<file path="src/rtl/corral_host.sv">
// Host-side master for the Corral game chip: issues one move per command,
// captures the chip's cowboy/horse/status reply frame and returns it as a response.
module corral_host #(
  parameter int READY_TIMEOUT = 255,
  parameter int RESET_CYCLES  = 4
) (
  input  logic       clock,
  input  logic       reset_n,
  input  logic       cmd_valid,
  input  logic [2:0] cmd_move,
  output logic       cmd_ready,
  input  logic       new_game,
  output logic       rsp_valid,
  input  logic       rsp_ready,
  output logic [3:0] rsp_cowboy,
  output logic [3:0] rsp_horse,
  output logic       rsp_gameover,
  output logic       rsp_lostwon,
  output logic       rsp_timeout,
  output logic       game_over,
  output logic [7:0] move_count,
  output logic       enter,
  output logic [2:0] move,
  output logic       chip_reset,
  input  logic       chip_ready,
  input  logic       chip_lostwon,
  input  logic       chip_gameover,
  input  logic [3:0] chip_data
);

  // Handshakes: a command transfers on an edge where cmd_valid && cmd_ready;
  // a response transfers on an edge where rsp_valid && rsp_ready, and rsp_valid
  // with all rsp_* fields stays stable until that edge.

  typedef enum logic [3:0] {
    S_CHIP_RST  = 4'd0,
    S_IDLE      = 4'd1,
    S_WAIT_RDY  = 4'd2,
    S_ENTER     = 4'd3,
    S_CAP_COW   = 4'd4,
    S_CAP_HORSE = 4'd5,
    S_CAP_STAT  = 4'd6,
    S_RESP      = 4'd7,
    S_OVER      = 4'd8
  } state_t;

  // One counter serves both the chip reset pulse and the ready wait.
  localparam logic [15:0] RST_LAST_C = 16'(RESET_CYCLES - 1);
  localparam logic [15:0] TO_LAST_C  = 16'(READY_TIMEOUT - 1);

  state_t      state_q, state_d;
  logic [15:0] cnt_q, cnt_d;
  logic [2:0]  move_lat_q, move_lat_d;
  logic        enter_q, enter_d;
  logic [2:0]  move_q, move_d;
  logic        chip_reset_q, chip_reset_d;
  logic [3:0]  cow_q, cow_d;
  logic [3:0]  horse_q, horse_d;
  logic        go_q, go_d;
  logic        lw_q, lw_d;
  logic        to_q, to_d;
  logic        game_over_q, game_over_d;
  logic [7:0]  move_count_q, move_count_d;

  always_comb begin
    state_d      = state_q;
    cnt_d        = cnt_q;
    move_lat_d   = move_lat_q;
    cow_d        = cow_q;
    horse_d      = horse_q;
    go_d         = go_q;
    lw_d         = lw_q;
    to_d         = to_q;
    game_over_d  = game_over_q;
    move_count_d = move_count_q;
    cmd_ready    = 1'b0;
    rsp_valid    = 1'b0;

    case (state_q)
      S_CHIP_RST: begin
        if (cnt_q == RST_LAST_C) begin
          state_d      = S_IDLE;
          cnt_d        = '0;
          game_over_d  = 1'b0;
          move_count_d = '0;
        end else begin
          cnt_d = cnt_q + 16'd1;
        end
      end
      S_IDLE: begin
        cmd_ready = !new_game;
        if (new_game) begin
          state_d = S_CHIP_RST;
          cnt_d   = '0;
        end else if (cmd_valid) begin
          move_lat_d = cmd_move;
          cnt_d      = '0;
          state_d    = S_WAIT_RDY;
        end
      end
      S_WAIT_RDY: begin
        if (chip_ready) begin
          state_d = S_ENTER;
        end else if (cnt_q == TO_LAST_C) begin
          // Abort: the response carries only the timeout flag.
          cow_d   = '0;
          horse_d = '0;
          go_d    = 1'b0;
          lw_d    = 1'b0;
          to_d    = 1'b1;
          state_d = S_RESP;
        end else begin
          cnt_d = cnt_q + 16'd1;
        end
      end
      S_ENTER: begin
        state_d = S_CAP_COW;
      end
      S_CAP_COW: begin
        cow_d   = chip_data;
        state_d = S_CAP_HORSE;
      end
      S_CAP_HORSE: begin
        horse_d = chip_data;
        state_d = S_CAP_STAT;
      end
      S_CAP_STAT: begin
        go_d = chip_gameover;
        lw_d = chip_lostwon;
        to_d = 1'b0;
        if (move_count_q != 8'hFF) begin
          move_count_d = move_count_q + 8'd1;
        end
        if (chip_gameover) begin
          game_over_d = 1'b1;
        end
        state_d = S_RESP;
      end
      S_RESP: begin
        rsp_valid = 1'b1;
        if (rsp_ready) begin
          state_d = game_over_q ? S_OVER : S_IDLE;
        end
      end
      S_OVER: begin
        if (new_game) begin
          state_d = S_CHIP_RST;
          cnt_d   = '0;
        end
      end
      default: begin
        state_d = S_CHIP_RST;
        cnt_d   = '0;
      end
    endcase

    // Chip pin drives are registered from the next state so they line up with it.
    chip_reset_d = (state_d == S_CHIP_RST);
    enter_d      = (state_d == S_ENTER);
    move_d       = enter_d ? move_lat_q : 3'd0;
  end

  always_ff @(posedge clock or negedge reset_n) begin
    if (!reset_n) begin
      state_q      <= S_CHIP_RST;
      cnt_q        <= '0;
      move_lat_q   <= '0;
      enter_q      <= 1'b0;
      move_q       <= '0;
      chip_reset_q <= 1'b1;
      cow_q        <= '0;
      horse_q      <= '0;
      go_q         <= 1'b0;
      lw_q         <= 1'b0;
      to_q         <= 1'b0;
      game_over_q  <= 1'b0;
      move_count_q <= '0;
    end else begin
      state_q      <= state_d;
      cnt_q        <= cnt_d;
      move_lat_q   <= move_lat_d;
      enter_q      <= enter_d;
      move_q       <= move_d;
      chip_reset_q <= chip_reset_d;
      cow_q        <= cow_d;
      horse_q      <= horse_d;
      go_q         <= go_d;
      lw_q         <= lw_d;
      to_q         <= to_d;
      game_over_q  <= game_over_d;
      move_count_q <= move_count_d;
    end
  end

  assign rsp_cowboy   = cow_q;
  assign rsp_horse    = horse_q;
  assign rsp_gameover = go_q;
  assign rsp_lostwon  = lw_q;
  assign rsp_timeout  = to_q;
  assign game_over    = game_over_q;
  assign move_count   = move_count_q;
  assign enter        = enter_q;
  assign move         = move_q;
  assign chip_reset   = chip_reset_q;

endmodule

</file>
<file path="config.mk">
export PLATFORM = asap7
export DESIGN_NAME = corral_host
export DESIGN_NICKNAME = d
export VERILOG_FILES = /design/src/rtl/corral_host.sv
export SDC_FILE = /design/constraint.sdc
export NUM_CORES = 1
export LEC_CHECK = 0
export ABC_AREA = 1
export BUFFER_PORTS_ARGS = -buffer_cell BUFx2_ASAP7_75t_R
export CELL_PAD_IN_SITES_DETAIL_PLACEMENT = 1
export CELL_PAD_IN_SITES_GLOBAL_PLACEMENT = 2
export CORE_MARGIN = 1
export CORE_UTILIZATION = 43
export CORNER = TC
export CTS_BUF_LIST = BUFx8_ASAP7_75t_R
export CTS_CLUSTER_DIAMETER = 8
export CTS_CLUSTER_SIZE = 14
export DETAILED_ROUTE_END_ITERATION = 8
export PLACE_DENSITY = 0.95
export SYNTH_ARGS = -nofsm -noshare
export SYNTH_HDL_FRONTEND = slang
export SYNTH_SLANG_ARGS = --single-unit
</file>
<file path="constraint.sdc">
# times in ps, capacitances in fF
create_clock -name clock -period 840 [get_ports clock]
set_clock_uncertainty 20 [all_clocks]
set_input_delay 0 -clock clock [delete_from_list [all_inputs] [get_ports clock]]
set_output_delay 0 -clock clock [all_outputs]
set_load 10 [all_outputs]
</file>
==> reports/results.txt, run 1 <==
Starting Density - 0.445
CTS root buf - BUFx8
CTS clk-pin slew, worst paths - 19 ps
Actual slew at the worst max-slew pin - 205 ps
Synth Register Bits - 48
Number of global-route vias before repair - 3063
Share of the synthesized area in the top cell type - 0.424
Max Clock Freq - 2050 MHz
Final hold vios - 0
Max capacitance violation total - 0
Pin count of the biggest net entering global routing - 49
Clock Latency Late Sink - 50 ps
CP Launch Type - flip-flop
Setup Total Neg Slack - 0 ps
First-pass GRT wire length - 1.46 mm
Data arrival, critical path - 509 ps
Fin crit share - 0.580
Cell Rows - 36
Core footprint - 96.6 µm²
Post-synthesis cell type count - 29
Final nets - 474
R2R depth - 7
Vias - 3117
CTS H-tree depth - 2
DR iter-0 viols - 68
Hold path depth - 5
Final antenna-violating net count - 0
Post-DP HPWL - 610 µm
Synth area leaders - DFFASRHQNx1, NAND2x1, NOR2x1, INVx1, AOI21x1
Synth-to-Final Area Change - 26.4%
Slew HR - 0.359
Pre-antenna DRT Iters - 3
Post-Place Worst Slack - 351 ps
RSZ-0062 raised after global routing - no
CP Data Required Time - 862 ps
VDD IR max - 2.27 mV
Switch Pwr - 180 µW
Status - complete, no violations
I/O Buffers - 41
Die span in x - 12.0 µm
Total Routing Usage GR - 0.0757
RD Place Congestion - 0.549
Sw frac - 0.527
Num CTS Buffers - 5
Max Slew Vio Count - 0
Layout cell share with drive strength beyond 1 - 0.307
I/O pins - 42
Crit path capture type - flip-flop
Sequential power share - 0.271
Hold crit path type - in2reg
Gate power share - 0.591
Chip Height - 12.0 µm
# DRC - 0
ANT cells - 0
Leakage - 0.0374 µW
Ys async rst share - 1.00
Mapped Area - 43.0 µm²
Clock tree buffer depth - 2
Syn. warnings - 1
Critical Path Fanout Max - 20
Power per cell area - 6300 nW/µm²
Gr ovfl total - 0
Setup WS post-layout - 353 ps
Wire length per cell - 1.63 µm
CTS tree - done
Cells after Synth - 318
Hold_ws - 1.06 ps
Post-CTS setup buffer count - 0
Setup-failing EPs final - 0
Synthesized area per cell - 0.135 µm²
Routed vias/inst - 5.86
Die area - 144 µm²
Clock power frac - 0.138
Top_reg_cell synth - DFFASRHQNx1
Fin crit period - 487 ps
Crit Path Category - reg2reg
Detailed Route WL - 865 µm
Largest area contributor in the netlist - DFFASRHQNx1
Internal Power - 162 µW
TritonCTS Sinks - 48
Seq/Total Area, Yosys - 0.424
-- what timing repair did --
action	CTS	global route
endpoints found under the setup margin	0	0
hold endpoints to repair	71	1
hold buffers	52	1
gates resized for setup	0	0
-- worst max-delay path, cell delays in order (launching register included) --
cell and delay, ps:
DFFASRHQNx1 78, INVx1 32, AND4x1 65, INVx2 18, OAI21x1 96, INVx1 106, NAND2x1 42, OAI21x1 16
-- cells in the mapped netlist (2+ instances only) --
| cell type | count |
|---|---|
| AND2x2 | 18 |
| AND3x1 | 12 |
| AO21x1 | 6 |
| AO22x1 | 5 |
| AOI21x1 | 18 |
| BUFx2 | 2 |
| BUFx3 | 2 |
| BUFx6f | 4 |
| DFFASRHQNx1 | 48 |
| INVx1 | 53 |
| INVx2 | 4 |
| NAND2x1 | 47 |
| NAND2x2 | 2 |
| NAND3x1 | 12 |
| NOR2x1 | 35 |
| NOR2x2 | 4 |
| NOR3x1 | 2 |
| OA21x2 | 3 |
| OAI21x1 | 18 |
| OAI22x1 | 5 |
| OR2x2 | 2 |
| OR3x1 | 7 |
| XNOR2x2 | 2 |
| XOR2x2 | 2 |
-- power by group through the flow --
| stage | Clock [µW] | Combinational [µW] | Sequential [µW] |
|---|---|---|---|
| 2_1_floorplan | 0 | 174 | 90.7 |
| 3_3_place_gp | 0 | 190 | 93.7 |
| 3_5_place_dp | 0 | 191 | 94.5 |
| 4_1_cts | 47.9 | 203 | 93.0 |
| 5_1_grt | 49.7 | 212 | 94.0 |
| 6_report | 47.3 | 202 | 92.9 |
-- metal layers --
metal	track usage	up-vias	part of all wire	routed length [µm]
M1	-	1224	-	-
M2	0.170	1754	0.39	340
M3	0.161	110	0.52	453
M4	0.0152	29	0.050	43
M5	0.0202	0	0.032	28
M6	0	0	0	0
M7	0	-	0	0
-- state kept, by name, summed over array words and instances, names as in the netlist --
signal,count
state_q,4
chip_reset,1
move_count,8
move_lat_q,3
enter,1
cnt_q,16
rsp_timeout,1
rsp_gameover,1
rsp_lostwon,1
rsp_cowboy,4
move,3
game_over,1
rsp_horse,4
-- path summary, 6_finish.rpt --
path / end / slack, ps / from
min in group asynchronous: cnt_q[10] / 10 / reset_n
worst min register to register: rsp_timeout / 38 / rsp_timeout
worst max register to register: cnt_q[5] / 353 / state_q[1]
worst max-delay path: cnt_q[5] / 353 / state_q[1]
worst min-delay path: state_q[2] / 1 / rsp_ready
max in group asynchronous: chip_reset / 704 / reset_n
-- placed cells by master, fill, tap and decap left out --
| cell type | synthesis | layout |
|---|---|---|
| AND2x2 | 18 | 18 |
| AND3x1 | 12 | 12 |
| AND4x1 | 1 | 1 |
| AO21x1 | 6 | 6 |
| AO22x1 | 5 | 5 |
| AOI211x1 | 1 | 1 |
| AOI21x1 | 18 | 18 |
| AOI22x1 | 1 | 1 |
| BUFx2 | 2 | 94 |
| BUFx3 | 2 | 1 |
| BUFx8 | 0 | 5 |
| DFFASRHQNx1 | 48 | 48 |
| INVx1 | 53 | 53 |
| INVx2 | 4 | 4 |
| INVx3 | 1 | 2 |
| INVx4 | 0 | 1 |
| INVx6 | 0 | 1 |
| NAND2x1 | 47 | 47 |
| NAND2x2 | 2 | 2 |
| NAND3x1 | 12 | 12 |
| NOR2x1 | 35 | 35 |
| NOR2x2 | 4 | 4 |
| NOR3x1 | 2 | 2 |
| OA21x2 | 3 | 3 |
| OAI21x1 | 18 | 18 |
| OAI22x1 | 5 | 5 |
| OR2x2 | 2 | 2 |
| OR3x1 | 7 | 7 |
| TIEHIx1 | 1 | 48 |
| XNOR2x2 | 2 | 2 |
| XOR2x2 | 2 | 2 |
-- cell type report --
class / instances / area (µm²)
Tie cell: 48 / 2.10
Fill cell: 737 / 42.3
Inverter: 58 / 2.62
Clock buffer: 5 / 0.875
Multi-Input combinational cell: 203 / 21.2
Tap cell: 72 / 2.10
Clock inverter: 3 / 0.277
Timing Repair Buffer: 95 / 6.94
Sequential cell: 48 / 18.2
-- logic make-up (layout without fill, tap and decap cells) --
group / Yosys count / count (layout) / share of synthesized area
AO/OA/AOI/OAI: 57 / 57 / 0.157
XOR/XNOR: 4 / 4 / 0.0149
buffers and inverters: 66 / 161 / 0.0821
flip-flops: 48 / 48 / 0.424
other: 1 / 48 / 0.00102
AND/OR/NAND/NOR: 142 / 142 / 0.321
-- metrics by stage --
stage,cell area [µm²],cells,util,power [µW]
global placement,49.3,471,0.510,284
CTS,54.2,531,0.561,343
global route,54.3,532,0.562,356
floorplan,45.0,365,-,265
detailed placement,49.3,471,0.510,286
finish,54.3,532,0.562,342
Power figures use the tool's default switching activity.
==> run 2: changes to the inputs <==
==> config.mk (replaced) <==
export PLATFORM = asap7
export DESIGN_NAME = corral_host
export DESIGN_NICKNAME = d
export VERILOG_FILES = /design/src/rtl/corral_host.sv
export SDC_FILE = /design/constraint.sdc
export NUM_CORES = 1
export LEC_CHECK = 0
export ABC_AREA = 0
export BUFFER_PORTS_ARGS = -buffer_cell BUFx2_ASAP7_75t_R
export CELL_PAD_IN_SITES_DETAIL_PLACEMENT = 1
export CELL_PAD_IN_SITES_GLOBAL_PLACEMENT = 2
export CORE_MARGIN = 1
export CORE_UTILIZATION = 40
export CORNER = TC
export CTS_BUF_LIST = BUFx8_ASAP7_75t_R
export CTS_CLUSTER_DIAMETER = 8
export CTS_CLUSTER_SIZE = 14
export DETAILED_ROUTE_END_ITERATION = 8
export PLACE_DENSITY = 0.94
export SYNTH_ARGS = -nofsm -noshare
export SYNTH_HDL_FRONTEND = slang
export SYNTH_SLANG_ARGS = --single-unit
==> constraint.sdc (replaced) <==
# times in ps, capacitances in fF
create_clock -name clock -period 460 [get_ports clock]
set_clock_uncertainty 20 [all_clocks]
set_input_delay 0 -clock clock [delete_from_list [all_inputs] [get_ports clock]]
set_output_delay 0 -clock clock [all_outputs]
set_load 10 [all_outputs]
==> run 2 against run 1 <==
- via count decreased by 2.0%
- critical path depth rose by 1
- final cell count is 8.8% lower
- flip-flop and latch count unchanged
- clock power grew 90%
- die area is 2.5% lower
- critical path type unchanged
- highest routed layer unchanged
==> reports/results.txt, run 2 <==
# hold bufs at CTS - 48
Final hold vios - 0
Pre-antenna DRT Iters - 3
Clock tree buffer depth - 2
Pin count of the biggest net entering global routing - 48
Sequential power share - 0.265
Die area - 140 µm²
Hold crit path type - in2async
Mapped Area - 38.7 µm²
Max Slew Vio Count - 0
DR iter-0 viols - 44
Share of the synthesized area in the top cell type - 0.470
Post-route core utilization - 0.524
Crit path largest cell delay - 90 ps
RD Place Congestion - 0.576
Synth area leaders - DFFASRHQNx1, INVx1, NAND2x1, OA21x2, AO22x1
Leakage - 0.0341 µW
Core footprint - 95.0 µm²
CP Cell Sequence - INVx3 > OR3x2 > OR2x6 > INVx6 > AOI21x1 > AND3x2 > NAND2x1 > OAI22x1
Cells after Synth - 276
Post-CTS sizing - 0
Synth-to-Final Area Change - 28.5%
Data arrival, critical path - 404 ps
Most common cell in the netlist - INVx1
Starting Density - 0.408
Synth Register Bits - 48
Post-synthesis cell type count - 33
Top_reg_cell synth - DFFASRHQNx1
Clock Latency Late Sink - 49 ps
Crit Path Category - reg2reg
Fin crit share - 0.863
Routed vias/inst - 6.30
# DRC - 0
Die span in x - 11.8 µm
Layout cell share with drive strength beyond 1 - 0.332
Syn. warnings - 1
TritonCTS Sinks - 48
Max capacitance violation total - 0
Max Clock Freq - 2520 MHz
Setup-failing EPs final - 0
CP Launch Type - flip-flop
Most common cell after layout, fill and taps aside - BUFx2
Number of global-route vias before repair - 2914
Fin crit period - 397 ps
Max reg flops - 16
CTS H-tree depth - 2
Chip Height - 11.8 µm
Seq/Total Area, Yosys - 0.470
Num CTS Buffers - 5
Ys async rst share - 1.00
Gate power share - 0.594
CTS clk-pin slew, worst paths - 18 ps
Biggest register - cnt_q
Slew HR - 0.336
Crit path capture type - flip-flop
ANT cells - 0
Post-DP HPWL - 586 µm
Total Routing Usage GR - 0.0770
Setup Total Neg Slack - 0 ps
Sw frac - 0.486
Power per cell area - 12900 nW/µm²
CTS root buf - BUFx8
Synthesized area per cell - 0.140 µm²
Status - complete, no violations
Cell Rows - 36
Largest area contributor in the netlist - DFFASRHQNx1
Synth cell count leaders - INVx1, DFFASRHQNx1, NAND2x1
Post-CTS setup buffer count - 0
Commonest non-fill, non-tap cells in the layout - BUFx2, INVx1, DFFASRHQNx1, TIEHIx1, NAND2x1
Vias - 3055
Detailed Route WL - 865 µm
VDD IR max - 5.60 mV
First-pass GRT wire length - 1.40 mm
CP Data Required Time - 467 ps
I/O pins - 42
Clock power frac - 0.141
Wire length per cell - 1.78 µm
Slowest-stage cell, CP - DFFASRHQNx1
Final antenna-violating net count - 0
Final nets - 427
Critical Path Fanout Max - 12
Actual slew at the worst max-slew pin - 212 ps
RSZ-0062 raised after global routing - no
I/O Buffers - 41
Switch Pwr - 311 µW
Internal Power - 329 µW
CTS tree - done
Gr ovfl total - 0
==> run 2: cell types whose count changed after synthesis, sizes merged, moves of 6 or more <==
cell / delta
OA21: +15
NOR2: -29
AND3: -6
AND4: +9
AO22: +6
NAND3: -12
AO21: +12
NAND2: -24
OR4: +12
AND2: -12
AOI21: -15
OAI21: -8
==> run 2: per-stage QoR <==
stage          cells  hold slack [ps]  instance area (µm²)  power (µW)  worst slack, ps
2_1_floorplan    323            -46.7                 40.8         488              130
3_3_place_gp     429             5.54                 45.1         522             77.1
3_5_place_dp     429             5.70                 45.1         527             72.1
4_1_cts          485            0.593                 49.8         639             65.7
5_1_grt          485             2.79                 49.8         662             53.0
6_report         485             1.30                 49.8         640             63.1
==> run 2: cells by family (layout without fill, tap and decap cells) <==
group,Yosys count,count (layout),share of synthesized area
simple gates,90,90,0.226
other cells,1,48,0.00113
flops,48,48,0.470
buf+inv,64,154,0.0918
compound gates,73,73,0.211
==> run 2: worst paths after layout <==
| kind | slack [ps] | start | cells past startpoint | end |
|---|---|---|---|---|
| worst min register to register | 40 | rsp_timeout | 1 | rsp_timeout |
| min in group clock | 3 | chip_lostwon | 5 | rsp_lostwon |
| worst max register to register | 63 | state_q[3] | 8 | cnt_q[7] |
| max in group asynchronous | 325 | reset_n | 6 | rsp_lostwon |
| worst max-delay path | 63 | state_q[3] | 8 | cnt_q[7] |
| worst min-delay path | 1 | reset_n | 6 | chip_reset |
==> run 2: power by group through the flow <==
stage          Combinational [µW]  Clock, µW  Sequential, µW
6_report                      380       89.9             170
5_1_grt                       395       94.4             172
4_1_cts                       378       91.4             169
3_5_place_dp                  355          0             172
3_3_place_gp                  351          0             172
2_1_floorplan                 327          0             162
==> run 2: cell type report <==
type,instances,area [µm²]
repair buffers,92,6.75
clock inverters,2,0.175
multi-input cells,163,16.9
fillers,693,45.2
flip-flops and latches,48,18.2
well taps,72,2.10
inverters,54,2.46
clock buffers,6,1.05
tie cells,48,2.10
==> run 2: critical path: cells and delay by family (launching register included) <==
kind                   cells  cell delay, ps
flip-flops                 1              90
AND/OR/NAND/NOR            4             178
AO/OA/AOI/OAI              2              48
buffers and inverters      2              33
==> run 2: layer usage <==
layer | up-vias | routed length (µm) | track usage
M7 | - | 0 | 0
M6 | 0 | 0 | 0
M5 | 0 | 20 | 0.0154
M4 | 27 | 79 | 0.0192
M3 | 149 | 440 | 0.165
M2 | 1708 | 325 | 0.175
M1 | 1171 | - | -
==> run 3: changes to the inputs <==
--- a/config.mk
+++ b/config.mk
@@ -16,7 +16,7 @@
 export CTS_CLUSTER_DIAMETER = 8
 export CTS_CLUSTER_SIZE = 14
 export DETAILED_ROUTE_END_ITERATION = 8
-export PLACE_DENSITY = 0.94
+export PLACE_DENSITY = 0.87
 export SYNTH_ARGS = -nofsm -noshare
 export SYNTH_HDL_FRONTEND = slang
 export SYNTH_SLANG_ARGS = --single-unit
==> run 3 against run 2 <==
- the flow now finishes with violations (negative hold slack)
- worst setup slack improved by 8.1 ps
- register-to-register slack improved by 8 ps
- design area shrank 0.53%
==> reports/results.txt, run 3 (synthesized netlist as in run 2, its figures left out) <==
DR iter-0 viols - 38
Detailed Route WL - 834 µm
Clock Latency Late Sink - 49 ps
Sw frac - 0.484
Reg-to-Reg End - cnt_q[9]
I/O pins - 42
Crit path largest cell delay - 93 ps
CP Launch Type - flip-flop
Core footprint - 95.0 µm²
Stages on worst setup path - 9
Num CTS Buffers - 5
Commonest non-fill, non-tap cells in the layout - BUFx2, INVx1, DFFASRHQNx1, TIEHIx1, NAND2x1
CP Data Required Time - 471 ps
Gr ovfl total - 0
CTS H-tree depth - 2
RD Place Congestion - 0.538
Switch Pwr - 304 µW
RSZ-0062 raised after global routing - no
Total Routing Usage GR - 0.0749
Final nets - 425
Wire length per cell - 1.73 µm
Pin count of the biggest net entering global routing - 48
CTS clk-pin slew, worst paths - 18 ps
Crit Path Category - reg2reg
Chip Height - 11.8 µm
Routed vias/inst - 6.19
Pre-antenna DRT Iters - 4
Max Clock Freq - 2570 MHz
Clock tree buffer depth - 2
Post-CTS sizing - 0
Post-Place Cell Area - 44.9 µm²
First-pass GRT wire length - 1.37 mm
Crit path buf inv count - 2
Data arrival, critical path - 400 ps
TritonCTS Sinks - 48
Most common cell after layout, fill and taps aside - BUFx2
Critical Path Fanout Max - 21
Starting Density - 0.408
Hold crit path type - in2async
Final hold vios - 1
Setup-failing EPs final - 0
R2R depth - 9
M2 Wirelength - 329 µm
M4 WL post-DR - 61 µm
Power per cell area - 12700 nW/µm²
Fin crit share - 0.845
Post-DP HPWL - 570 µm
Max capacitance violation total - 0
CP startpoint - state_q[2]
Biggest register - cnt_q
ANT cells - 0
Clock power frac - 0.136
I/O Buffers - 41
Internal Power - 325 µW
Post-Layout Inst Area - 49.5 µm²
# DRC - 0
CTS root buf - BUFx8
Gate power share - 0.584
Cell Rows - 36
Vias - 2992
Die area - 140 µm²
Crit path capture type - flip-flop
Actual slew at the worst max-slew pin - 215 ps
Crit path capture - cnt_q[9]
Number of global-route vias before repair - 2902
Sequential power share - 0.280
Reg-to-reg setup timing slack - 71 ps
Layout cell share with drive strength beyond 1 - 0.324
Final antenna-violating net count - 0
Slew HR - 0.328
CP Cell Sequence - NAND2x1 > OR3x2 > OR2x6 > INVx6 > AOI21x1 > AND3x2 > BUFx3 > AND4x2 > AO21x1
Die span in x - 11.8 µm
Leakage - 0.0338 µW
Max Slew Vio Count - 0
Setup Total Neg Slack - 0 ps
M3 wire len - 421 µm
Status - finished with violations
VDD IR max - 4.72 mV
Max reg flops - 16
Slowest-stage cell, CP - DFFASRHQNx1
Hold_ws - -1.01 ps
Failing checks - negative hold slack
Fin crit period - 389 ps
Post-CTS setup buffer count - 0
Crit Reg-Reg Startpoint - state_q[2]
CTS tree - done
Cell family with most CP delay - simple AND/OR/NAND/NOR gates
Synth-to-Final Area Change - 27.8%
-- run 3: cell types whose count changed in the layout (fill, tap and decap cells not counted) --
cell | before | now
BUFx3 | 3 | 1
INVx5 | 1 | 0
INVx1 | 52 | 54
INVx3 | 2 | 1
-- run 3: routing by layer --
metal  vias to the layer above  GRT usage  part of all wire
M4                          23     0.0180             0.073
M3                         118      0.157              0.50
M6                           0          0                 0
M2                        1684      0.173              0.39
M1                        1167          -                 -
M7                           -          0                 0
M5                           0     0.0169             0.026
-- run 3: metrics by stage --
stage | hold WS [ps] | power [µW] | util | worst slack, ps | std cells
floorplan | -46.7 | 488 | - | 130 | 323
global placement | 5.48 | 518 | 0.472 | 87.7 | 427
detailed placement | 5.94 | 523 | 0.472 | 78.9 | 427
CTS | 0.605 | 630 | 0.521 | 75.0 | 483
global route | 1.79 | 652 | 0.521 | 58.5 | 483
finish | -1.01 | 629 | 0.521 | 71.2 | 483
-- run 3: final cells by class --
class	instances	area [µm²]
fill	677	45.5
sequential	48	18.2
multi-input combinational	163	16.9
timing repair buffer	90	6.58
inverter	54	2.46
tap	72	2.10
tie	48	2.10
clock buffer	6	1.05
clock inverter	2	0.0875
-- run 3: worst min path at each step --
stage / to / slack (ps) / cells past startpoint
3_5_place_dp: rsp_lostwon / 6 / 2
5_1_grt: chip_reset / 2 / 6
2_1_floorplan: chip_reset / -47 / 0
3_3_place_gp: rsp_lostwon / 5 / 2
6_report: chip_reset / -1 / 6
4_1_cts: chip_reset / 0.6 / 6
-- run 3: repair_timing --
| item | CTS | global route |
|---|---|---|
| hold endpoints to repair | 71 | 0 |
| setup endpoints to repair | 0 | 0 |
| hold buffers | 48 | 0 |
-- run 3: worst min-delay path: cells and delay by family --
family	cells	cell delay, ps
buf+inv	6	96
-- run 3: power groups by stage --
stage                     clock network (µW)  registers, µW  logic (µW)
final                                   85.5            176         367
after detailed placement                   0            178         344
after CTS                               86.7            176         367
after global routing                    89.9            179         383
after floorplan                            0            162         327
after global placement                     0            177         341
